`src/rtl/type_pkg.sv`:
```
// Shared bus types for the core memory subsystem, including the
// state encoding for the single-port memory arbiter.
package type_pkg;

  typedef logic [31:0] addr_t;
  typedef logic [31:0] data_t;
  typedef logic [3:0]  byte_en_t;

  typedef enum logic [1:0] {
    IDLE    = 2'd0,
    BUSY_IF = 2'd1,
    BUSY_LS = 2'd2
  } arb_state_t;

endpackage

```
`src/rtl/mem_arbiter.sv`:
```
// Arbitrates instruction fetch and load/store traffic onto one memory port.
// LSU has priority, but fetch is granted after STARVE_LIMIT consecutive LSU wins.
module mem_arbiter
  import type_pkg::*;
#(
  parameter int STARVE_LIMIT = 4
) (
  input  logic     clk,
  input  logic     rst,
  input  logic     if_valid,
  input  addr_t    if_addr,
  output logic     if_ready,
  output data_t    if_rdata,
  input  logic     ls_valid,
  input  addr_t    ls_addr,
  input  data_t    ls_wdata,
  input  byte_en_t ls_byte_en,
  output logic     ls_ready,
  output data_t    ls_rdata,
  output logic     mem_valid,
  output addr_t    mem_addr,
  output data_t    mem_wdata,
  output byte_en_t mem_byte_en,
  input  logic     mem_ready,
  input  data_t    mem_rdata
);

  localparam int SW = $clog2(STARVE_LIMIT + 1);
  localparam logic [SW-1:0] LIMIT_V = SW'(STARVE_LIMIT);

  arb_state_t     state, state_nxt;
  logic [SW-1:0]  streak, streak_nxt;
  addr_t          addr_nxt;
  data_t          wdata_nxt;
  byte_en_t       be_nxt;
  logic           grant_if, grant_ls;

  always_comb begin
    state_nxt  = state;
    streak_nxt = streak;
    addr_nxt   = mem_addr;
    wdata_nxt  = mem_wdata;
    be_nxt     = mem_byte_en;
    grant_if   = 1'b0;
    grant_ls   = 1'b0;
    case (state)
      IDLE: begin
        grant_if = if_valid && (!ls_valid || streak == LIMIT_V);
        grant_ls = ls_valid && !grant_if;
        if (grant_if) begin
          state_nxt  = BUSY_IF;
          addr_nxt   = if_addr;
          wdata_nxt  = '0;
          be_nxt     = '0;
          streak_nxt = '0;
        end else if (grant_ls) begin
          state_nxt = BUSY_LS;
          addr_nxt  = ls_addr;
          wdata_nxt = ls_wdata;
          be_nxt    = ls_byte_en;
          // Only LSU wins that make a waiting fetch wait longer count.
          if (!if_valid)
            streak_nxt = '0;
          else if (streak != LIMIT_V)
            streak_nxt = streak + SW'(1);
        end else begin
          streak_nxt = '0;
        end
      end
      BUSY_IF, BUSY_LS: begin
        if (mem_ready)
          state_nxt = IDLE;
      end
      default: state_nxt = IDLE;
    endcase
  end

  always_ff @(posedge clk) begin
    if (rst) begin
      state       <= IDLE;
      streak      <= '0;
      mem_addr    <= '0;
      mem_wdata   <= '0;
      mem_byte_en <= '0;
    end else begin
      state       <= state_nxt;
      streak      <= streak_nxt;
      mem_addr    <= addr_nxt;
      mem_wdata   <= wdata_nxt;
      mem_byte_en <= be_nxt;
    end
  end

  // Reset gates the outputs so an abandoned transaction never reports completion.
  assign mem_valid = (state != IDLE) && !rst;
  assign if_ready  = !rst && (state == BUSY_IF) && mem_ready;
  assign ls_ready  = !rst && (state == BUSY_LS) && mem_ready;
  assign if_rdata  = if_ready ? mem_rdata : '0;
  assign ls_rdata  = ls_ready ? mem_rdata : '0;

endmodule

```
`config.mk`:
```
export PLATFORM = ihp-sg13g2
export DESIGN_NAME = mem_arbiter
export DESIGN_NICKNAME = d
export VERILOG_FILES = /design/src/rtl/type_pkg.sv /design/src/rtl/mem_arbiter.sv
export SDC_FILE = /design/constraint.sdc
export NUM_CORES = 1
export LEC_CHECK = 0
export ABC_CLOCK_PERIOD_IN_PS = 2800
export BUFFER_PORTS_ARGS = -buffer_cell sg13g2_buf_1
export CAP_MARGIN = 10
export CORE_MARGIN = 20
export CORE_UTILIZATION = 45
export DETAILED_ROUTE_END_ITERATION = 16
export PLACE_DENSITY = 0.82
export RECOVER_POWER = 100
export SYNTH_ARGS = -nofsm -noshare
export SYNTH_HDL_FRONTEND = slang
export SYNTH_SLANG_ARGS = --single-unit
```
`constraint.sdc`:
```
create_clock -name clk -period 2.8 [get_ports clk]
set_clock_uncertainty 0.15 [all_clocks]
set_input_delay 0.28 -clock clk [delete_from_list [all_inputs] [get_ports clk]]
set_output_delay 0.28 -clock clk [all_outputs]
set_load 0.05 [all_outputs]
```
== Word level (Yosys, flattened, before mapping) ==
Cells that the tools add are included.

* Bits of input ports: 137
* Flip-flop bits (word level): 73
* Output and inout bits: 135

* Muxes and demuxes: 16
* $add $sub $neg: 1
* Reduce and logical (&&, ||, !) cells: 18
* Equal/unequal tests: 7

{| class="wikitable"
|+ Operators with widths
! operator !! number
|-
| 32-bit two-way mux || 6
|-
| 3-bit two-way mux || 4
|-
| 4-bit two-way mux || 2
|-
| 1-bit logical AND || 7
|-
| 2-bit two-way mux || 3
|-
| 3-bit inequality test (second input constant) || 2
|-
| 2-bit AND reduction || 3
|-
| 4-bit by 3-bit inequality test with 1-bit output (second input constant) || 1
|-
| 2-bit case mux with 2 select lines || 1
|-
| 2-bit nonzero test || 2
|-
| 3-bit by 1-bit adder with 3-bit output (second input constant) || 1
|-
| 3-bit == test (second input constant) || 1
|-
| 1-bit zero test || 3
|-
| 2-bit by 1-bit == test with 1-bit output (second input constant) || 1
|-
| 2-bit == test (second input constant) || 1
|-
| 2-bit zero test || 1
|-
| 2-bit inequality test (second input constant) || 1
|-
| 2-bit OR reduction || 1
|-
| 1-bit logical OR || 1
|}

== Longest topological paths before layout ==
Gate-level depths: netlist of the first run.

* Depth after elaboration: 8
* Depth in mapped cells: 6
* Mapped depth without buffers: 4

== Worst setup path before layout of the first run ==
OpenSTA, ideal clock, no wires.

* Path type: input to output
* Start point: in rst
* End point: out if_rdata[22]
* Stages: 4
* Path buffers: 2
* Slack: 1,332 ps
* Data required time: 2,370 ps
* Arrival: 1,038 ps
* Cells stage by stage: buf_4 nor4_2 buf_8 and2_1

* Cells in the longest elaborated chain, start to end: 4

{| class="wikitable"
|+ RTL lines
! item !! RTL line !! RTL
|-
| start: declaration || mem_arbiter.sv:9 || <nowiki>input logic rst,</nowiki>
|-
| 1-bit zero test || mem_arbiter.sv:96 || <nowiki>assign if_ready = !rst && (state == BUSY_IF) && mem_ready;</nowiki>
|-
| 1-bit logical AND (2 in series) || mem_arbiter.sv:96 ||
|-
| via if_ready || mem_arbiter.sv:12 || <nowiki>output logic if_ready,</nowiki>
|-
| 32-bit two-way mux || mem_arbiter.sv:98 || <nowiki>assign if_rdata = if_ready ? mem_rdata : '0;</nowiki>
|-
| end: declaration || mem_arbiter.sv:13 || <nowiki>output data_t if_rdata,</nowiki>
|}

The timed path passes the listed nets, and every way through them passes these cells.

== Worst setup path after layout of the first run ==
* Start point: reg state[1]
* End point: out ls_rdata[24]

* Cells in the longest elaborated chain, start to end: 4

{| class="wikitable"
|+ RTL lines
! item !! RTL line !! RTL
|-
| start: declaration || mem_arbiter.sv:31 || <nowiki>arb_state_t state, state_nxt;</nowiki>
|-
| start signal: assignment || mem_arbiter.sv:86 || <nowiki>state <= state_nxt;</nowiki>
|-
| 2-bit == test || mem_arbiter.sv:97 || <nowiki>assign ls_ready = !rst && (state == BUSY_LS) && mem_ready;</nowiki>
|-
| 1-bit logical AND (2 in series) || mem_arbiter.sv:97 ||
|-
| 32-bit two-way mux || mem_arbiter.sv:99 || <nowiki>assign ls_rdata = ls_ready ? mem_rdata : '0;</nowiki>
|-
| end: declaration || mem_arbiter.sv:19 || <nowiki>output data_t ls_rdata,</nowiki>
|}

No other way between the ends.

==> impl_metrics.csv, run 1 <==
group,metric,value,unit
outcome,status,"finished with violations",
outcome,violations,"fanout limit",
layout,area_growth,53.9,%
power_and_ir_drop,static-leakage-power,0.340,uW
floorplanning,initial_core_util,0.471,
clock_network,insertion_delay_of_the_later_clocked_pin_in_the_worst_skew_pair,0.33,ns
critical_path,crit_required,2.37,ns
global_routing,grt_pass1_vias,4672,
timing,drv_fanout,1,
routing,initialDrtViolationCount,307,
power_and_ir_drop,sw_frac_of_total,0.246,
critical_path,critical_path_arrival,1.93,ns
logic_synthesis,netlist_instances,448,
clock_network,tritoncts_clock_tree,"built",
logic_synthesis,synth.lib_cells_used.distinct,28,
logic_synthesis,netlist_area,7160,sq um
power_and_ir_drop,intPower,2150,uW
routing,vias,4830,
timing,fmax,424,MHz
logic_synthesis,yosysSeqAreaShare,0.499,
floorplanning,die_area,27600,sq um
timing,timing_worst_slew_pin_value,0.510,ns
power_and_ir_drop,comb_power_share,0.201,
global_routing,global_route_wire_length_before_repair,35300,um
timing,timing.final.hold_violations,0,
clock_network,cts_num_sinks,73,
routing,detailedRoute.firstPassIterationCount,5,
critical_path,crit_path_end_kind,"primary output",
clock_network,post_cts.resized_instances,0,
timing,final_period_minus_worst_setup_slack,2.36,ns
clock_network,root_buffer_cell,"buf_4",
logic_synthesis,yosys_register_bits,73,
logic_synthesis,postSynth.topFlopCell,"dfrbpq_1",
critical_path,crit_path_start_kind,"register",
clock_network,tritoncts.num_buffers,17,
logic_synthesis,synthTopCellsByArea,"dfrbpq_1 50%, a21oi_1 9.0%, and2_1 8.1%",
critical_path,critical_path_peak_fanout,8,
routing,via_per_inst,5.37,
place,buffer_ports.inserted,271,
critical_path,setup.worst_path.class,"register to primary output",
global_routing,initial_antenna_violation_count,0,
layout,layout.nets,1031,
timing,maxSlewViolCount,0,
timing,fin_crit_sh,0.841,
power_and_ir_drop,share_seq_of_total_power,0.546,
routing,detail_route.wl_per_cell,26.3,um
timing,final.setup.tns,0,ns
global_routing,grt_max_degree,17,
power_and_ir_drop,power.density_cell_area,259,nW/um^2
place,globalplace.congestion,0.639,
floorplanning,floorplan.die.width,166,um
floorplanning,die_h,166,um
timing,worst_slew_margin_rel,0.797,
routing,final_antenna_net_count,0,
global_routing,globalRouteTotalUtil,0.114,
layout,antennaDiodeCount,0,
logic_synthesis,synthDominantAreaCellType,"dfrbpq_1",
floorplanning,std_cell_rows,32,
logic_synthesis,yosysTopAreaCellShare,0.499,
power_and_ir_drop,ir_drop,6.48,mV
routing,drc,0,
power_and_ir_drop,power.clock.fraction,0.253,
flow_run,cap_violations,0,
logic_synthesis,yosys_warning_total,1,
power_and_ir_drop,p_switching,703,uW
place,hpwlAfterDp,18200,um
clock_network,clk_transition_reported_paths,0.03,ns
timing,grt_setup_unrepaired,"false",
timing,setup_violations,0,
clock_network,cts_max_path_buffers,2,
clock_network,cts-htree-levels,4,
timing,final.setup.worst_slack,0.444,ns
floorplanning,core_region_area,15200,sq um
floorplanning,n_tap_cell,0,
floorplanning,count_of_pins_on_the_block_boundary,272,
routing,postRouteWirelength,23700,um
hold_path,hold_path.class,"primary input to register",
layout,final_layout_size_suffix_gt1_frac,0.0222,
logic_synthesis,average_cell_area_after_synthesis,16.0,sq um
global_routing,overflow,0,
place,dp_worst_setup_slack,0.855,ns
## path summary, 6_finish.rpt
check	to	cells past startpoint	startpoint	slack (ns)
worst min-delay path	mem_addr[15]	3	if_addr[15]	0.03
worst min register to register	mem_wdata[28]	2	mem_wdata[28]	0.15
worst max-delay path	ls_rdata[24]	7	state[1]	0.44
worst max register to register	mem_addr[13]	8	state[0]	0.74
## kinds of logic (layout without fill, tap and decap cells)
kind of cell | count (synthesis) | in the layout | share of synthesized area
multiplexers | 1 | 1 | 0.00279
buffers and inverters | 78 | 457 | 0.108
AND/OR/NAND/NOR | 185 | 185 | 0.222
AO/OA/AOI/OAI | 110 | 110 | 0.166
flip-flops | 73 | 73 | 0.499
other | 1 | 73 | 0.00101
## area by class of cell
| type | instances | area [sq um] |
|---|---|---|
| Inverter | 37 | 209 |
| Clock inverter | 7 | 38.1 |
| Fill cell | 698 | 4190 |
| Timing Repair Buffer | 396 | 3500 |
| Clock buffer | 17 | 392 |
| Tie cell | 73 | 530 |
| Sequential cell | 73 | 3580 |
| Multi-Input combinational cell | 296 | 2770 |
## metrics by stage
step | instance area (sq um) | std cells | power, uW | hold WS [ns] | utilization
2_1_floorplan | 7680 | 520 | 1930 | 0.151 | -
3_3_place_gp | 9490 | 806 | 2060 | 0.135 | 0.624
3_5_place_dp | 9490 | 806 | 2080 | 0.142 | 0.624
4_1_cts | 11000 | 899 | 2870 | 0.00478 | 0.726
5_1_grt | 11000 | 899 | 2960 | 0.00678 | 0.724
6_report | 11000 | 899 | 2860 | 0.0293 | 0.724
## power groups by stage
stage               clock network, uW  registers [uW]  logic (uW)
detailed placement                  0            1570         504
CTS                               743            1560         565
finish                            724            1560         573
floorplan                           0            1720         218
global route                      775            1570         618
global placement                    0            1570         493
## cell usage after synthesis (2+ instances only)
library cell and count:
nand2_1 68, a221oi_1 32, buf_8 13, nor2b_1 3
nor3_1 3, buf_4 5, nor2_1 2, inv_1 35
a21oi_1 71, dfrbpq_1 73, buf_2 11, nor4_2 2
a21o_1 5, and2_1 64, nand3_1 37, buf_1 12
## per-layer routing
layer / up-vias / routed length, um / track usage / share of wire
Metal5: - / 0 / 0 / 0
Metal4: 0 / 1200 / 0.00438 / 0.051
Metal3: 184 / 8910 / 0.148 / 0.38
Metal2: 2248 / 13500 / 0.327 / 0.57
Metal1: 2398 / - / - / -
## placed cells by master (no fill, tap or decap)
master and instances:
nor2_1 3, mux2_2 1, nor2b_1 4, nand3b_1 1, nand3_1 37, nand4_1 1
inv_1 42, dfrbpq_1 73, tiehi 73, buf_4 1, a21o_1 5, a221oi_1 32
a21oi_1 71, buf_1 327, nand2_1 68, nor4_1 3, nand2b_1 1, nor3_1 3
a22oi_1 1, and2_1 64, o21ai_1 1, buf_8 16, dlygate4sd3_1 69, inv_4 1
inv_2 1
## registers in the layout (all words and copies together), names as in the netlist
signal	count
mem_addr	32
mem_wdata	32
mem_byte_en	4
streak	3
state	2
## worst max-delay path: stages (launching register included)
cell,delay [ns]
dfrbpq_1,0.24
inv_2,0.04
nor4_1,0.41
buf_1,0.25
buf_1,0.15
buf_1,0.18
and2_1,0.13
buf_1,0.21
## timing repair
action / in CTS / in global routing
setup buffers: 0 / 0
hold buffers: 69 / 0
hold endpoints to repair: 68 / 0
No activity file was read; power rests on OpenSTA's default activity.
==> inputs of run 2 (changes only) <==
--- a/config.mk
+++ b/config.mk
@@ -5,13 +5,14 @@
 export SDC_FILE = /design/constraint.sdc
 export NUM_CORES = 1
 export LEC_CHECK = 0
-export ABC_CLOCK_PERIOD_IN_PS = 2800
+export ABC_AREA = 1
+export ABC_CLOCK_PERIOD_IN_PS = 2300
 export BUFFER_PORTS_ARGS = -buffer_cell sg13g2_buf_1
 export CAP_MARGIN = 10
 export CORE_MARGIN = 20
 export CORE_UTILIZATION = 45
 export DETAILED_ROUTE_END_ITERATION = 16
-export PLACE_DENSITY = 0.82
+export PLACE_DENSITY = 0.79
 export RECOVER_POWER = 100
 export SYNTH_ARGS = -nofsm -noshare
 export SYNTH_HDL_FRONTEND = slang
==> constraint.sdc (replaced) <==
create_clock -name clk -period 2.3 [get_ports clk]
set_clock_uncertainty 0.15 [all_clocks]
set_input_delay 0.23 -clock clk [delete_from_list [all_inputs] [get_ports clk]]
set_output_delay 0.23 -clock clk [all_outputs]
set_load 0.05 [all_outputs]
==> run 2 against run 1 <==
Sequential power rose by 26%. First-iteration DRC count fell by 36%. Critical path depth rose by 3. Final cell count rose by 12%. Synthesized cell count rose by 30%. Highest routed layer unchanged. The run still ends with fanout limit unresolved. Die area rose by 8.9%. Setup slack got worse by 0.15 ns. Core utilization fell by 5.9 points. Clock-buffer cell count did not move. Non-clock buffer count fell by 18. Cell area rose by 3.2%. Register-to-register slack got worse by 0.45 ns.
==> impl_metrics.csv, run 2 <==
group,metric,value,unit
timing,worst_slew_margin_rel,0.875,
layout,final_core_util,0.665,
global_routing,grt_max_degree,17,
clock_network,cts_num_sinks,73,
clock_network,post_cts.resized_instances,0,
timing,setup_violations,0,
logic_synthesis,synthTopCellsByArea,"dfrbpq_1 45%, nand2_1 9.3%, a21oi_1 8.0%",
timing,timing_worst_slew_pin_value,0.313,ns
clock_network,cts_hold_repair.buffers,47,
power_and_ir_drop,power.density_cell_area,324,nW/um^2
floorplanning,die_area,30100,sq um
routing,initialDrtViolationCount,197,
floorplanning,die_h,173,um
outcome,status,"finished with violations",
clock_network,tritoncts.num_buffers,17,
power_and_ir_drop,ir_drop,6.02,mV
place,globalplace.congestion,0.623,
logic_synthesis,yosysSeqAreaShare,0.447,
logic_synthesis,netlist_instances,582,
floorplanning,core_region_area,17100,sq um
routing,final_antenna_net_count,0,
routing,detailedRoute.firstPassIterationCount,4,
global_routing,globalRouteTotalUtil,0.0999,
logic_synthesis,synth_top_cells_by_count,"103 x nand2_1, 73 x dfrbpq_1, 71 x a21oi_1",
layout,fill_cells,902,
floorplanning,std_cell_rows,34,
clock_network,tritoncts_clock_tree,"built",
global_routing,grt_pass1_vias,4992,
clock_network,insertion_delay_of_the_later_clocked_pin_in_the_worst_skew_pair,0.32,ns
hold_path,hold_path.class,"primary input to register",
logic_synthesis,postSynth.topFlopCell,"dfrbpq_1",
layout,antennaDiodeCount,0,
layout,final_layout_size_suffix_gt1_frac,0.0198,
global_routing,global_route_wire_length_before_repair,33900,um
global_routing,initial_antenna_violation_count,0,
layout,biggest_registers_after_layout,"mem_addr: 32 flops, mem_wdata: 32 flops, mem_byte_en: 4 flops",
place,hpwlAfterDp,18100,um
timing,timing.final.hold_violations,0,
clock_network,root_buffer_cell,"buf_4",
layout,layout.nets,1143,
floorplanning,floorplan.die.width,173,um
routing,drc,0,
clock_network,clk_transition_reported_paths,0.03,ns
timing,final.setup.tns,0,ns
logic_synthesis,yosys_register_bits,73,
clock_network,postCtsSetupBuffers,0,
timing,fin_crit_sh,0.872,
global_routing,overflow,0,
place,buffer_ports.inserted,271,
layout,final_common_cell,"buf_1",
floorplanning,n_tap_cell,0,
critical_path,crit_path_start_kind,"register",
timing,drv_fanout,1,
layout,area_growth,42.0,%
logic_synthesis,yosys_warning_total,1,
routing,via_per_inst,4.80,
logic_synthesis,synthDominantAreaCellType,"dfrbpq_1",
floorplanning,count_of_pins_on_the_block_boundary,272,
critical_path,critical_path_arrival,2.07,ns
clock_network,cts_max_path_buffers,2,
timing,fmax,499,MHz
routing,vias,4853,
timing,grt_setup_unrepaired,"false",
timing,maxSlewViolCount,0,
timing,final_period_minus_worst_setup_slack,2.01,ns
logic_synthesis,synthMostInstantiatedCell,"nand2_1",
clock_network,cts-htree-levels,4,
critical_path,setup.worst_path.class,"register to register",
critical_path,crit_path_end_kind,"register",
logic_synthesis,yosysTopAreaCellShare,0.447,
layout,mostFrequentLayoutCells,"329 x buf_1, 105 x nand2_1, 77 x inv_1",
floorplanning,initial_core_util,0.468,
logic_synthesis,synth.lib_cells_used.distinct,22,
critical_path,crit_required,2.36,ns
logic_synthesis,netlist_area,8000,sq um
routing,detail_route.wl_per_cell,22.3,um
routing,postRouteWirelength,22500,um
flow_run,cap_violations,0,
logic_synthesis,average_cell_area_after_synthesis,13.8,sq um
power_and_ir_drop,design_power_total,3690,uW
critical_path,critical_path_peak_fanout,8,
outcome,violations,"fanout limit",
power_and_ir_drop,static-leakage-power,0.419,uW
-- run 2: cell count changes after synthesis, sizes merged, moves of 4 or more --
cell	before	now
nor2b	4	65
inv	37	71
a21o	5	0
a221oi	32	0
o21ai	1	37
nor2	3	72
and2	64	0
nand2	68	106
buf	41	45
-- run 2: cell families after synthesis --
| kind of cell | share of synthesized area |
|---|---|
| compound gates | 0.122 |
| xor+xnor | 0.00363 |
| buf+inv | 0.144 |
| flops | 0.447 |
| other cells | 0.000907 |
| simple gates | 0.282 |
-- run 2: layout make-up --
| cell class | instances | area [sq um] | area share |
|---|---|---|---|
| multi-input combinational | 392 | 3250 | 0.286 |
| sequential | 73 | 3580 | 0.315 |
| tie | 73 | 530 | 0.0466 |
| clock inverter | 7 | 38.1 | 0.00335 |
| timing repair buffer | 378 | 3180 | 0.280 |
| clock buffer | 17 | 392 | 0.0345 |
| inverter | 71 | 399 | 0.0351 |
-- run 2: power breakdown --
part	total (uW)	switching [uW]	internal, uW
clock	871	339	532
sequential	1960	50.9	1910
combinational	855	585	269
-- run 2: final timing paths --
path | start | to | slack, ns | depth (start not counted)
worst max-delay path | state[1] | mem_addr[3] | 0.29 | 10
worst min-delay path | if_addr[6] | mem_addr[6] | 0.01 | 4
worst max register to register | state[1] | mem_addr[3] | 0.29 | 10
worst min register to register | mem_wdata[2] | mem_wdata[2] | 0.18 | 2
-- run 2: layer usage --
metal,routed length [um],up-vias,GRT usage,share of wire
Metal1,-,2644,-,-
Metal2,12100,2153,0.248,0.54
Metal3,10000,56,0.161,0.44
Metal4,365,0,0.00120,0.016
Metal5,0,-,0,0
-- run 2: worst max-delay path, stage by stage, from the launching register on --
cell and delay (ns):
dfrbpq_1 0.20, nor2_1 0.27, o21ai_1 0.23, buf_1 0.17, inv_8 0.05, buf_2 0.13, buf_1 0.18, nand2_1 0.08
nor2b_1 0.05, dlygate4sd3_1 0.37, nor2b_1 0.03
-- run 2: stage by stage --
stage	hold WS, ns	instances	worst slack [ns]	area, sq um
floorplan	0.169	654	0.586	8530
global route	0.00248	1011	0.126	11400
global placement	0.169	939	0.607	10200
CTS	0.00312	1010	0.376	11400
detailed placement	0.173	939	0.555	10200
finish	0.0139	1011	0.294	11400
==> inputs of run 3 (changes only) <==
--- a/config.mk
+++ b/config.mk
@@ -12,8 +12,10 @@
 export CORE_MARGIN = 20
 export CORE_UTILIZATION = 45
 export DETAILED_ROUTE_END_ITERATION = 16
+export GPL_TIMING_DRIVEN = 0
 export PLACE_DENSITY = 0.79
 export RECOVER_POWER = 100
+export SETUP_SLACK_MARGIN = 0.05
 export SYNTH_ARGS = -nofsm -noshare
 export SYNTH_HDL_FRONTEND = slang
 export SYNTH_SLANG_ARGS = --single-unit
==> run 3 against run 2 <==
The flow still finishes with violations (fanout limit). Global-route usage is 1.4 points higher. Setup slack worse by 0.079 ns. Critical path depth increased by 1. Final cell count is 4.2% higher. Sequential share of layout area is 1.9 points lower. Non-clock buffer count up 42. Clock-buffer cell count unchanged. Largest power group unchanged.
==> impl_metrics.csv, run 3 (synthesis gave the netlist of run 2 again) <==
group,metric,value,unit
flow_run,cap_violations,0,
global_routing,globalRouteTotalUtil,0.114,
routing,detail_route.wl_per_cell,24.3,um
clock_network,tritoncts_clock_tree,"built",
global_routing,overflow,0,
critical_path,crit_path_start_kind,"primary input",
outcome,status,"finished with violations",
clock_network,cts_num_sinks,73,
place,dp_worst_setup_slack,0.389,ns
critical_path,critical_path_buf_inv_count,8,
floorplanning,count_of_pins_on_the_block_boundary,272,
timing,fin_crit_sh,0.906,
outcome,violations,"fanout limit",
critical_path,crit_path_cell_trace,"dlygate4sd3_1 -> buf_4 -> buf_1 -> inv_1 -> nand2_1 -> nor2_1 -> inv_2 -> buf_1 -> buf_1 -> nor2_1 -> buf_1",
clock_network,clk_transition_reported_paths,0.03,ns
critical_path,crit_family,"buffers and inverters",
layout,fill_cells,835,
layout,antennaDiodeCount,0,
global_routing,global_route_wire_length_before_repair,38300,um
clock_network,root_buffer_cell,"buf_4",
critical_path,worst-r2r-setup-slack,0.29,ns
critical_path,reg2reg_depth,10,
hold_path,hold_path.class,"primary input to register",
routing,detailedRoute.firstPassIterationCount,4,
critical_path,r2r-start,"state[1]",
floorplanning,core_region_area,17100,sq um
clock_network,cts_max_path_buffers,2,
critical_path,critical_path.slowest_cell,"dlygate4sd3_1",
power_and_ir_drop,power.density_cell_area,315,nW/um^2
clock_network,cts-htree-levels,4,
layout,final_common_cell,"buf_1",
timing,final.setup.tns,0,ns
timing,final.setup.worst_slack,0.215,ns
floorplanning,die_h,173,um
layout,layout.nets,1185,
timing,timing.final.hold_violations,0,
timing,final_period_minus_worst_setup_slack,2.08,ns
clock_network,insertion_delay_of_the_later_clocked_pin_in_the_worst_skew_pair,0.33,ns
critical_path,setup.worst_path.class,"primary input to primary output",
hold_path,worstHoldEndpoint,"mem_addr[29]",
floorplanning,initial_core_util,0.468,
layout,area_growth,51.0,%
global_routing,grt_pass1_vias,5296,
place,buffer_ports.inserted,269,
layout,mostFrequentLayoutCells,"314 x buf_1, 105 x nand2_1, 75 x inv_1",
routing,via_per_inst,4.93,
timing,fmax,480,MHz
routing,postRouteWirelength,25500,um
timing,timing_worst_slew_pin_value,0.308,ns
hold_path,min_from,"ls_addr[29]",
clock_network,tritoncts.num_buffers,17,
floorplanning,n_tap_cell,0,
floorplanning,floorplan.die.width,173,um
routing,final_antenna_net_count,0,
power_and_ir_drop,static-leakage-power,0.398,uW
routing,drc,0,
floorplanning,die_area,30100,sq um
place,hpwlAfterDp,19800,um
critical_path,critical_path_arrival,1.70,ns
critical_path,timing.rr.end,"mem_addr[3]",
critical_path,critPathMaxStageDelay,0.38,ns
hold_path,cells_on_worst_hold_path,5,
timing,grt_setup_unrepaired,"false",
power_and_ir_drop,ir_drop,5.18,mV
place,globalplace.congestion,0.618,
critical_path,crit_path_end_kind,"primary output",
timing,setup_violations,0,
floorplanning,std_cell_rows,34,
timing,drv_fanout,1,
critical_path,critical_path_peak_fanout,8,
global_routing,initial_antenna_violation_count,0,
layout,biggest_registers_after_layout,"mem_addr: 32 flops, mem_wdata: 32 flops, mem_byte_en: 4 flops",
layout,final_layout_size_suffix_gt1_frac,0.0598,
clock_network,postCtsSetupBuffers,0,
routing,vias,5188,
critical_path,path_common_cell,"buf_1",
global_routing,grt_max_degree,17,
timing,maxSlewViolCount,0,
routing,initialDrtViolationCount,247,
timing,worst_slew_margin_rel,0.877,
timing,timing.hold.ws,0.00720,ns
critical_path,crit_required,1.92,ns
[run 3: cell types whose count changed in the layout (fill, tap and decap cells not counted)]
cell	previous run	this run
buf_16	0	2
dlygate4sd3_1	48	64
buf_4	1	10
buf_2	1	26
inv_1	77	75
inv_2	0	2
buf_8	16	21
buf_1	329	314
[run 3: repair_timing]
item,4_1_cts,5_1_grt
gates resized for setup,0,23
endpoints found under the setup margin,0,23
hold buffers,61,3
endpoints found under the hold margin,52,3
[run 3: how the worst max path moves through the flow]
stage / start / end / slack, ns / cells past startpoint
after floorplan: rst / if_rdata[10] / 0.59 / 7
after global routing: rst / ls_rdata[20] / 0.03 / 11
after CTS: rst / ls_rdata[18] / 0.18 / 11
final: rst / ls_rdata[10] / 0.22 / 11
after detailed placement: if_valid / mem_wdata[6] / 0.39 / 11
after global placement: rst / ls_rdata[19] / 0.88 / 8
[run 3: power breakdown]
| part | internal (uW) | switching (uW) |
|---|---|---|
| logic | 342 | 617 |
| registers | 1910 | 48.9 |
| clock network | 533 | 352 |
[run 3: worst register-to-register path, stage by stage (launching register included)]
cell and delay, ns:
dfrbpq_1 0.20, nor2_1 0.25, o21ai_1 0.09, buf_1 0.19, inv_8 0.06, buf_1 0.11, buf_1 0.28, nand2_1 0.11
nor2b_1 0.06, dlygate4sd3_1 0.38, nor2b_1 0.03
[run 3: layout make-up]
cell class              instances  area (sq um)  area share
plain buffers                  45           562      0.0465
clock buffers                  17           392      0.0324
clock inverters                 7          38.1     0.00315
inverters                      71           403      0.0333
multi-input cells             392          3250       0.269
flip-flops and latches         73          3580       0.296
tie cells                      73           530      0.0438
repair buffers                375          3340       0.276
[run 3: stage by stage]
stage / power (uW) / std cells / util / area (sq um)
after floorplan: 2620 / 654 / - / 8530
after global placement: 2850 / 923 / 0.613 / 10500
after detailed placement: 2890 / 965 / 0.631 / 10800
after CTS: 3860 / 1050 / 0.714 / 12200
after global routing: 3970 / 1053 / 0.707 / 12100
final: 3800 / 1053 / 0.707 / 12100
[run 3: metal layers]
| layer | GRT usage | vias to the layer above | wire length (um) |
|---|---|---|---|
| Metal1 | - | 2730 | - |
| Metal5 | 0 | - | 0 |
| Metal2 | 0.292 | 2313 | 13600 |
| Metal4 | 0 | 0 | 775 |
| Metal3 | 0.177 | 145 | 11200 |
